**config.mk**
```make
export PLATFORM = asap7
export DESIGN_NAME = mux8_rr_arbiter
export DESIGN_NICKNAME = d
export VERILOG_FILES = /design/src/rtl/mux8_arb_pkg.sv /design/src/rtl/rr_pick8.sv /design/src/rtl/mux8_rr_arbiter.sv
export SDC_FILE = /design/constraint.sdc
export NUM_CORES = 1
export LEC_CHECK = 0
export ABC_AREA = 1
export BUFFER_PORTS_ARGS = -buffer_cell BUFx2_ASAP7_75t_R
export CAP_MARGIN = 30
export CORE_MARGIN = 1
export CORE_UTILIZATION = 49
export CORNER = TC
export CTS_CLUSTER_SIZE = 20
export DETAILED_ROUTE_END_ITERATION = 10
export PLACE_DENSITY = 0.72
export RECOVER_POWER = 25
export SYNTH_ARGS = -nofsm -noshare
export SYNTH_HDL_FRONTEND = slang
export SYNTH_SLANG_ARGS = --single-unit
```
**constraint.sdc**
```tcl
# times in ps, capacitances in fF
create_clock -name clk -period 600 [get_ports clk]
set_clock_uncertainty 15 [all_clocks]
set_input_delay 120 -clock clk [delete_from_list [all_inputs] [get_ports clk]]
set_output_delay 120 -clock clk [all_outputs]
set_load 5 [all_outputs]
```
**src/rtl/mux8_arb_pkg.sv**
```systemverilog
// Shared types and helpers for the 8-requester round-robin mux arbiter.
// Optional feature macro used by the top level: MUX_ARB_LOCK_EN.
package mux8_arb_pkg;

  localparam int N_REQ = 8;
  localparam int SEL_W = 3;

  // Arbiter FSM: IDLE = no grant outstanding, GRANT = one requester owns the mux.
  typedef enum logic [0:0] {
    IDLE  = 1'b0,
    GRANT = 1'b1
  } arb_state_t;

  // Encode a one-hot (or zero) vector to its bit index; zero maps to index 0.
  function automatic logic [SEL_W-1:0] onehot_to_idx(input logic [N_REQ-1:0] oh);
    logic [SEL_W-1:0] idx;
    idx = '0;
    for (int i = 0; i < N_REQ; i++) begin
      if (oh[i]) idx = idx | SEL_W'(i);
    end
    return idx;
  endfunction

endpackage

```
**src/rtl/rr_pick8.sv**
```systemverilog
// Rotating-priority encoder: finds the first set bit of mask scanning
// ptr+1, ptr+2, ... ptr+8 (mod 8). The current pointer position is checked last.
module rr_pick8
  import mux8_arb_pkg::*;
(
  input  logic [SEL_W-1:0] ptr,
  input  logic [N_REQ-1:0] mask,
  output logic [SEL_W-1:0] idx,
  output logic             found
);

  logic [SEL_W-1:0] cand;

  // Scan candidates in rotating order and keep the first hit.
  always_comb begin
    idx   = '0;
    found = 1'b0;
    cand  = '0;
    for (int k = 1; k <= N_REQ; k++) begin
      cand = ptr + SEL_W'(k);
      if (!found && mask[cand]) begin
        idx   = cand;
        found = 1'b1;
      end
    end
  end

endmodule

```
**src/rtl/mux8_rr_arbiter.sv**
```systemverilog
// Round-robin arbiter sharing one 8:1 single-bit mux among 8 requesters.
// Grant, select and valid are registered; y is d[sel] gated by valid.
// Optional feature: define MUX_ARB_LOCK_EN to add a lock input that inhibits
// hold-timer preemption while asserted.
//
// Request/grant protocol: req[i] is a level held high for as long as requester i
// wants the mux. A grant appears one clock after the request is sampled and stays
// until the holder drops req, or until it has held MAX_HOLD cycles while another
// requester waits (round-robin preemption). The holder must keep req high to keep
// the grant; dropping req releases the mux on the next edge with no idle gap when
// another requester is waiting.
module mux8_rr_arbiter
  import mux8_arb_pkg::*;
#(
  parameter int MAX_HOLD = 4,
  parameter int HOLD_W   = 3
) (
  input  logic             clk,
  input  logic             rst,
  input  logic [N_REQ-1:0] req,
  input  logic [N_REQ-1:0] d,
`ifdef MUX_ARB_LOCK_EN
  input  logic             lock,
`endif
  output logic [N_REQ-1:0] gnt,
  output logic [SEL_W-1:0] sel,
  output logic             valid,
  output logic             y,
  output logic             gnt_chg,
  output arb_state_t       dbg_state
);

  localparam logic [HOLD_W-1:0] MAX_HOLD_C = HOLD_W'(MAX_HOLD);
  localparam logic [HOLD_W-1:0] HOLD_SAT   = (MAX_HOLD != 0) ? MAX_HOLD_C : {HOLD_W{1'b1}};

  arb_state_t        state, state_n;
  logic [SEL_W-1:0]  ptr, ptr_n;
  logic [HOLD_W-1:0] hold_cnt, hold_n;
  logic [N_REQ-1:0]  gnt_n;
  logic [SEL_W-1:0]  sel_n;
  logic              valid_n;
  logic              chg_n;

  logic [N_REQ-1:0]  others;
  logic [N_REQ-1:0]  pick_mask;
  logic [SEL_W-1:0]  pick_idx;
  logic              pick_found;
  logic              lock_eff;
  logic              hold_expired;

`ifdef MUX_ARB_LOCK_EN
  assign lock_eff = lock;
`else
  assign lock_eff = 1'b0;
`endif

  // Requesters other than the current holder; in IDLE gnt is zero so this is req.
  assign others    = req & ~gnt;
  assign pick_mask = (state == IDLE) ? req : others;

  // One picker serves both the initial grant and the hand-over to the next requester.
  rr_pick8 u_pick (
    .ptr   (ptr),
    .mask  (pick_mask),
    .idx   (pick_idx),
    .found (pick_found)
  );

  assign hold_expired = (MAX_HOLD != 0) && (hold_cnt == MAX_HOLD_C) && !lock_eff;

  // Next-state logic: grant, release with zero-gap hand-over, hold-timer preemption.
  always_comb begin
    state_n = state;
    gnt_n   = gnt;
    valid_n = valid;
    chg_n   = 1'b0;
    hold_n  = hold_cnt;
    ptr_n   = ptr;
    case (state)
      IDLE: begin
        if (pick_found) begin
          state_n = GRANT;
          gnt_n   = N_REQ'(1) << pick_idx;
          valid_n = 1'b1;
          chg_n   = 1'b1;
          hold_n  = HOLD_W'(1);
          ptr_n   = pick_idx;
        end
      end
      GRANT: begin
        if (!req[sel]) begin
          if (pick_found) begin
            gnt_n   = N_REQ'(1) << pick_idx;
            chg_n   = 1'b1;
            hold_n  = HOLD_W'(1);
            ptr_n   = pick_idx;
          end else begin
            state_n = IDLE;
            gnt_n   = '0;
            valid_n = 1'b0;
            hold_n  = '0;
          end
        end else if (hold_expired && pick_found) begin
          gnt_n  = N_REQ'(1) << pick_idx;
          chg_n  = 1'b1;
          hold_n = HOLD_W'(1);
          ptr_n  = pick_idx;
        end else if (hold_cnt != HOLD_SAT) begin
          hold_n = hold_cnt + HOLD_W'(1);
        end
      end
      default: begin
        state_n = IDLE;
        gnt_n   = '0;
        valid_n = 1'b0;
        hold_n  = '0;
      end
    endcase
    sel_n = onehot_to_idx(gnt_n);
  end

  // State and output registers; ptr starts at 7 so the first search begins at index 0.
  always_ff @(posedge clk or posedge rst) begin
    if (rst) begin
      state    <= IDLE;
      gnt      <= '0;
      sel      <= '0;
      valid    <= 1'b0;
      gnt_chg  <= 1'b0;
      hold_cnt <= '0;
      ptr      <= SEL_W'(N_REQ - 1);
    end else begin
      state    <= state_n;
      gnt      <= gnt_n;
      sel      <= sel_n;
      valid    <= valid_n;
      gnt_chg  <= chg_n;
      hold_cnt <= hold_n;
      ptr      <= ptr_n;
    end
  end

  // Shared 8:1 mux output; sel is registered so y only moves with sel, valid or d.
  assign y         = valid & d[sel];
  assign dbg_state = state;

endmodule

```
==> results.cfg, run 1 <==
[routing]
drt_first_pass_iters = 4
postRouteWirelength_um = 702
number_of_antenna_violating_nets_in_the_routed_design = 0
routed_wire_length_per_instance_um = 1.63
viasPerCell = 6.43
drt-m2-wl_um = 281
route.detailed.drc = 0
initialDrtViolationCount = 32
dr_total_vias = 2778
routed-wl-m4_um = 53
m3WireLength_um = 350

[timing]
timing.hold.ws_ps = 51.9
worst-slew-pin-transition_ps = 175
summed_negative_setup_slack_over_all_endpoints_ps = 0
slew_violations = 0
period_needed_ps = 563
setup_violations = 0
clock.fmax_mhz = 1780
rsz0062_at_grt = no
maxSlewHeadroom_pct = 45.4
hold_viol_final = 0
timing.final.crit_share_pct = 93.8

[cells_and_area]
layout_common_cells = 46 x NAND2x1, 43 x INVx1, 40 x OAI21x1
finish.utilization_pct = 56.3
final_layout_size_suffix_gt1_share_pct = 23.1
syn_to_final_growth_pct = 13.0
fill_cells = 441
final_net_count = 387
antenna_cells_inserted = 0
layout.cells.non_filler = 432
ff_latch_area_um2 = 7.58
multi_input_area_um2 = 26.6
layout.cells.most_common = NAND2x1

[die]
effective_utilization_at_floorplan_pct = 49.9
die-height_um = 10.7
die_x_um = 10.7
dieArea_um2 = 115
core_area_um2 = 75.1
placementRows = 32
io-pin-count = 33

[clocking]
worst_skew_pair.late_latency_ps = 48
root_buffer = BUFx2
cts.reportedPaths.clkPinSlew_ps = 34
numCtsBuffers = 3
cts_resized = 0
cts_sinks = 20
tritoncts = built
postCtsSetupRepairBufs = 0
cts_hold_repair.buffers = 0
clock_tree.buffer_depth = 2
ctsHtreeMaxLevel = 1

[place]
hpwl_um = 597
gp_congestion = 0.596
dp_cells = 428
placement.io_buffers = 32

[critical_path]
critical_path.reg2reg.startpoint = ptr[0]
critPathLaunch = ptr[0]
crit_chain = XNOR2x2 > INVx6 > AOI21x1 > OAI21x1 > AOI22x1 > NAND3x2 > NOR2x2 > NAND2x2 > NOR2x2 > NAND2x2 > AOI21x1 > BUFx3 > NOR2x2 > OAI22x1 > NOR2x1 > NAND2x1
crit_type = reg -> reg
start_kind = flop
timing.critical_path.mode_cell = NOR2x2
worst-r2r-setup-slack_ps = 37
cp_slowest_cell = DFFASRHQNx1
timing.critical_path.arrival_ps = 580
critical_path_required_ps = 617
critPathMaxFanout = 9
critical_path.max_stage_delay_ps = 91
worst_setup_path_end_kind = flop

[synthesis]
yosysWarnings = 1
post_synth_instance_area_um2 = 37.5
ys_types = 33
syn_avg_cell_area_um2 = 0.119
synth_cells = 316
ys_ff_latch = 20
seq_area_frac_synth_pct = 20.2

[global_route]
grt_max_degree = 21
grt_first_pass_wirelength_mm = 1.19
grt-ovfl-total = 0
first_global_vias = 2644
grt_usage_pct = 7.95

[outcome]
status = complete, no violations

[worst_hold_path]
hp-start = gnt[0]
min-delay-path-class = reg -> reg

[flow_run]
timing.max_cap.violations = 0
## state kept, by name, indices dropped and copies added, names as in the netlist
signal and cells:
gnt_chg 1, sel 3, gnt 8, dbg_state 1
hold_cnt 3, valid 1, ptr 3
## cell type report
class / count / share of cell area (%)
clock buffers: 3 / 0.517
well taps: 64 / 4.41
inverters: 46 / 5.06
tie cells: 20 / 2.07
clock inverters: 1 / 0.172
repair buffers: 39 / 6.96
flip-flops and latches: 20 / 17.9
multi-input cells: 239 / 62.9
## metrics by stage
stage	setup slack (ps)	cell area, um^2
5_1_grt	9.49	42.3
2_1_floorplan	71.6	38.3
4_1_cts	36.9	42.3
3_3_place_gp	32.6	42.0
3_5_place_dp	28.1	42.0
6_report	37.1	42.3
## critical path: cells and delay by family (launching register included)
family,cells,cell delay [ps]
compound gates,5,150
xor+xnor,1,66
buf+inv,2,60
flops,1,91
simple gates,8,159
## per-layer routing
metal	global-route usage (%)	vias to the layer above	part of all wire (%)
M1	-	1115	-
M2	19.1	1512	40
M3	16.4	129	50
M4	1.26	22	7.5
M5	1.75	0	2.4
M6	0	0	0
M7	0	-	0
## final timing paths
path,to,cells after the start
max,sel[2],16
min,gnt[0],1
max reg2reg,sel[2],16
min reg2reg,gnt[0],1
max in group asynchronous,ptr[2],2
min in group asynchronous,hold_cnt[0],2
## Yosys cell counts, drive strengths merged
master,number,area [um^2]
AND4,2,0.204
NOR2,41,3.88
BUF,10,1.06
TIEHI,1,0.0437
XOR2,2,0.321
AND2,8,0.758
XNOR2,2,0.335
AOI22,2,0.292
OA211,1,0.117
DFFASRHQN,20,7.58
AOI211,1,0.175
NAND2,50,4.61
AND3,3,0.262
AOI21,26,3.03
OA21,16,1.63
NOR3,10,1.60
OAI21,40,4.67
OAI22,3,0.437
NAND3,17,2.99
INV,46,2.14
AO21,11,0.962
OR3,4,0.350
## cell families after synthesis
logic type / after synthesis / synth area share, %
flops: 20 / 20.2
compound gates: 100 / 30.2
other cells: 1 / 0.117
buf+inv: 56 / 8.56
simple gates: 135 / 39.1
xor+xnor: 4 / 1.75
Power of run 1 is not shown: default switching activity piles up to over one toggle a cycle in this logic, so the estimate is an artifact.
==> run 2: changes to the inputs <==
--- a/config.mk
+++ b/config.mk
@@ -8,13 +8,16 @@
 export ABC_AREA = 1
 export BUFFER_PORTS_ARGS = -buffer_cell BUFx2_ASAP7_75t_R
 export CAP_MARGIN = 30
+export CELL_PAD_IN_SITES_DETAIL_PLACEMENT = 1
+export CELL_PAD_IN_SITES_GLOBAL_PLACEMENT = 2
 export CORE_MARGIN = 1
-export CORE_UTILIZATION = 49
+export CORE_UTILIZATION = 38
 export CORNER = TC
 export CTS_CLUSTER_SIZE = 20
 export DETAILED_ROUTE_END_ITERATION = 10
-export PLACE_DENSITY = 0.72
+export PLACE_DENSITY = 0.84
 export RECOVER_POWER = 25
+export SKIP_LAST_GASP = 1
 export SYNTH_ARGS = -nofsm -noshare
 export SYNTH_HDL_FRONTEND = slang
 export SYNTH_SLANG_ARGS = --single-unit
==> run 2 against run 1 <==
Setup slack got worse by 11 ps. Hold slack better by 0.96 ps. Global-route usage is 0.61 points lower. Highest routed layer unchanged. Final area rose by 0.59%. Critical path type unchanged. Die area increased by 23%.
==> results.cfg, run 2 (synthesis results as in run 1) <==
[timing]
rsz0062_at_grt = no
slew_violations = 0
timing.hold.ws_ps = 52.9
hold_viol_final = 0
worst-slew-pin-transition_ps = 177
post-route-worst-setup-slack_ps = 25.7
setup_violations = 0
period_needed_ps = 574
timing.final.crit_share_pct = 95.7
summed_negative_setup_slack_over_all_endpoints_ps = 0
maxSlewHeadroom_pct = 44.8
clock.fmax_mhz = 1740

[clocking]
tritoncts = built
ctsHtreeMaxLevel = 1
root_buffer = BUFx2
cts.reportedPaths.clkPinSlew_ps = 34
postCtsSetupRepairBufs = 0
cts_sinks = 20
cts_hold_repair.buffers = 0
numCtsBuffers = 3
clock_tree.buffer_depth = 2
worst_skew_pair.late_latency_ps = 47
cts_resized = 0

[cells_and_area]
final_layout_size_suffix_gt1_share_pct = 22.9
layout.cells.non_filler = 439
max_flop_register = gnt
final_net_count = 386
antenna_cells_inserted = 0
layout.cells.most_common = NAND2x1
layout_common_cells = 46 x NAND2x1, 43 x INVx1, 40 x OAI21x1
syn_to_final_growth_pct = 13.7
flip_flop_count_of_the_largest_register_after_layout = 8
fill_cells = 658

[outcome]
status = complete, no violations

[place]
dp_cells = 435
place_ws_ps = 17.4
hpwl_um = 683
placement.io_buffers = 32
gp_congestion = 0.559

[routing]
postRouteWirelength_um = 791
dr_total_vias = 2777
routed_wire_length_per_instance_um = 1.80
initialDrtViolationCount = 43
route.detailed.drc = 0
drt_first_pass_iters = 3
number_of_antenna_violating_nets_in_the_routed_design = 0
viasPerCell = 6.33

[critical_path]
timing.critical_path.arrival_ps = 588
start_kind = flop
critical_path_required_ps = 613
crit_chain = XNOR2x2 > INVx6 > AOI21x1 > OAI21x1 > AOI22x1 > NAND3x2 > NOR2x2 > NAND2x2 > NOR2x2 > NAND2x2 > AOI21x1 > NAND2x1 > AOI21x1 > NAND3x1
worst_setup_path_end_kind = flop
critical_path.max_stage_delay_ps = 91
timing.critical_path.mode_cell = AOI21x1
critPathMaxFanout = 10
crit_type = reg -> reg
cp_slowest_cell = DFFASRHQNx1

[die]
placementRows = 36
core_area_um2 = 96.1
die_x_um = 11.9
dieArea_um2 = 142
io-pin-count = 33
effective_utilization_at_floorplan_pct = 39.0
die-height_um = 11.9

[worst_hold_path]
min-delay-path-class = reg -> reg

[global_route]
globalRoutem4Util_pct = 1.04
globalRoutem2Util_pct = 18.0
grt_max_degree = 21
grt_first_pass_wirelength_mm = 1.35
groute.layer.m3.usage_pct = 15.0
grt_usage_pct = 7.34
first_global_vias = 2837
grt-ovfl-total = 0
grt-busiest-layer = M2

[flow_run]
timing.max_cap.violations = 0
==> run 2: area by class of cell <==
cell class,count,area (um^2),share of cell area [%]
clock buffers,4,0.394,0.925
inverters,46,2.14,5.03
multi-input cells,239,26.6,62.5
flip-flops and latches,20,7.58,17.8
well taps,72,2.10,4.93
tie cells,20,0.875,2.05
repair buffers,38,2.86,6.71
==> run 2: worst paths after layout <==
kind                               end   start  cells after the start  slack, ps
worst max-delay path            sel[1]  ptr[0]                     14         26
worst min-delay path            gnt[0]  gnt[0]                      1         53
worst max register to register  sel[1]  ptr[0]                     14         26
worst min register to register  gnt[0]  gnt[0]                      1         53
min in group asynchronous        valid     rst                      2         94
max in group asynchronous       ptr[2]     rst                      2        398
==> run 2: layer usage <==
metal,wire [um],up-vias
M4,49,24
M6,0,0
M3,388,102
M1,-,1115
M7,0,-
M2,333,1536
M5,20,0
==> run 2: metrics by stage <==
stage	utilization, %	area, um^2
after global placement	43.9	42.2
after global routing	44.3	42.6
after CTS	44.3	42.6
after floorplan	-	38.3
after detailed placement	43.9	42.2
final	44.3	42.6
==> run 2: worst max-delay path: cells and delay by family (launching register included) <==
kind / cells / cell delay, ps
AND/OR/NAND/NOR: 7 / 199
AO/OA/AOI/OAI: 5 / 141
flip-flops: 1 / 91
XOR/XNOR: 1 / 72
buffers and inverters: 1 / 27
Power of run 2 is left out for the same reason.
==> run 3: changes to the inputs <==
--- a/config.mk
+++ b/config.mk
@@ -5,7 +5,6 @@
 export SDC_FILE = /design/constraint.sdc
 export NUM_CORES = 1
 export LEC_CHECK = 0
-export ABC_AREA = 1
 export BUFFER_PORTS_ARGS = -buffer_cell BUFx2_ASAP7_75t_R
 export CAP_MARGIN = 30
 export CELL_PAD_IN_SITES_DETAIL_PLACEMENT = 1
==> run 3 against run 2 <==
Register-to-register slack better by 46 ps. Routed wire length is 5.7% higher. Sequential share of layout area is 2.2 points higher. First-iteration DRC count is 7.0% lower. Global-route usage is 0.80 points higher. Critical path type unchanged. Critical endpoint is now sel[0]. Largest cell class unchanged.
==> results.cfg, run 3 <==
[critical_path]
start_kind = flop
timing.rr.end = sel[0]
crit_type = reg -> reg
critical_path_required_ps = 619
worst-r2r-setup-slack_ps = 71
ff2ff_path_depth = 11
timing.critical_path.arrival_ps = 547
critPathMaxFanout = 23
worst_setup_path_end_kind = flop
critical_path.reg2reg.startpoint = ptr[0]

[outcome]
status = complete, no violations

[clocking]
postCtsSetupRepairBufs = 0
numCtsBuffers = 3
ctsHtreeMaxLevel = 1
cts_hold_repair.buffers = 0
clock_tree.buffer_depth = 2
tritoncts = built
cts.reportedPaths.clkPinSlew_ps = 37
cts_resized = 0
worst_skew_pair.late_latency_ps = 48
cts_sinks = 20
root_buffer = BUFx2

[synthesis]
synth_async_sr_flop_share_pct = 100
seq_area_frac_synth_pct = 22.8
syn_avg_cell_area_um2 = 0.127
ys_ff_latch = 20
post-synth-top-count-cell = INVx1
ys_top_cells_by_count = 27 x INVx1, 20 x DFFASRHQNx1, 19 x AO21x1, 19 x OA211x2, 14 x OA21x2
synth_top_area_share_pct = 22.8
synth_top_cells_by_area = DFFASRHQNx1 23%, OA211x2 6.7%, AO21x1 5.0%, OA21x2 4.3%, AOI211x1 3.7%
synth_cells = 262
synthFlopType = DFFASRHQNx1
ys_types = 40
post_synth_instance_area_um2 = 33.3
netlist.top_cell.by_area = DFFASRHQNx1
yosysWarnings = 1

[global_route]
first_global_vias = 2629
grt-ovfl-total = 0
grt_max_degree = 24
grt_usage_pct = 8.13
grt_first_pass_wirelength_mm = 1.32

[timing]
timing.final.crit_share_pct = 88.1
maxSlewHeadroom_pct = 43.5
summed_negative_setup_slack_over_all_endpoints_ps = 0
hold_viol_final = 0
clock.fmax_mhz = 1890
timing.hold.ws_ps = 44.9
setup_violations = 0
worst-slew-pin-transition_ps = 181
period_needed_ps = 529
rsz0062_at_grt = no
slew_violations = 0

[routing]
postRouteWirelength_um = 836
routed_wire_length_per_instance_um = 2.22
drt_first_pass_iters = 4
initialDrtViolationCount = 40
route.detailed.drc = 0
viasPerCell = 7.55
dr_total_vias = 2847
number_of_antenna_violating_nets_in_the_routed_design = 0

[worst_hold_path]
min-delay-path-class = reg -> reg
hp-start = valid
worstHoldEndpoint = valid
worst_hold_path_cell_count = 1

[cells_and_area]
layout_common_cells = 35 x BUFx2, 27 x INVx1, 20 x DFFASRHQNx1, 20 x TIEHIx1
final_layout_size_suffix_gt1_share_pct = 41.1
layout.cells.most_common = BUFx2
antenna_cells_inserted = 0
max_flop_register = gnt
multi_input_area_um2 = 23.0
syn_to_final_growth_pct = 13.7
ff_latch_area_um2 = 7.58
final_net_count = 328
fill_cells = 581
flip_flop_count_of_the_largest_register_after_layout = 8

[place]
placement.io_buffers = 32
hpwl_um = 684
gp_congestion = 0.592

[die]
core_area_um2 = 85.3
effective_utilization_at_floorplan_pct = 39.0
die_x_um = 11.4
dieArea_um2 = 129
placementRows = 34
io-pin-count = 33
die-height_um = 11.4

[flow_run]
timing.max_cap.violations = 0
[run 3: changes by cell type after synthesis, sizes merged, moves of 7 or more]
cell,delta
AND3,+10
AO21,+12
AO32,+7
AOI21,-16
INV,-17
NAND2,-38
NAND3,-17
NOR2,-33
OA211,+18
OAI21,-37
OR2,+10
[run 3: how the worst max path moves through the flow]
stage / startpoint / end / slack (ps) / cells after the start
finish: ptr[0] / sel[0] / 71 / 11
global route: ptr[0] / sel[0] / 52 / 11
CTS: ptr[0] / sel[0] / 73 / 11
detailed placement: req[3] / sel[0] / 77 / 11
global placement: req[3] / sel[0] / 83 / 11
floorplan: req[3] / sel[0] / 118 / 11
[run 3: metrics by stage]
stage | util, % | setup slack (ps) | cell area [um^2] | instances
after global placement | 44.0 | 83.1 | 37.5 | 373
final | 44.4 | 71.3 | 37.8 | 377
after CTS | 44.4 | 73.0 | 37.8 | 377
after floorplan | - | 118 | 34.1 | 281
after detailed placement | 44.0 | 76.5 | 37.5 | 373
after global routing | 44.4 | 52.4 | 37.8 | 377
[run 3: routing by layer]
metal / global-route usage [%] / wire length (um) / vias to the layer above
M1: - / - / 1055
M2: 20.4 / 340 / 1603
M3: 16.2 / 408 / 158
M4: 0.894 / 63 / 31
M5: 1.92 / 24 / 0
M6: 0 / 0 / 0
M7: 0 / 0 / -
[run 3: cell type report]
cell class / count / share of cell area (%)
clock buffer: 3 / 0.578
clock inverter: 1 / 0.193
inverter: 29 / 3.43
multi-input combinational: 199 / 60.9
sequential: 20 / 20.0
tap: 68 / 5.24
tie: 20 / 2.31
timing repair buffer: 37 / 7.32
[run 3: kinds of logic (layout without fill, tap and decap cells)]
group	after synthesis	in the layout	share of synthesized area, %
xor+xnor	5	5	2.41
compound gates	116	116	44.8
simple gates	78	78	22.0
flops	20	20	22.8
other cells	1	20	0.132
buf+inv	42	70	7.85
[run 3: worst max-delay path: stages (launching register included)]
cell         delay, ps
DFFASRHQNx1        107
INVx1               19
BUFx3               43
AO21x1              48
OA22x2              39
NAND2x1             28
AND4x2              53
AOI221x1            37
OR4x1               51
OR2x2               28
AOI21x1             15
OR4x2               20
Power of run 3 is left out for the same reason.
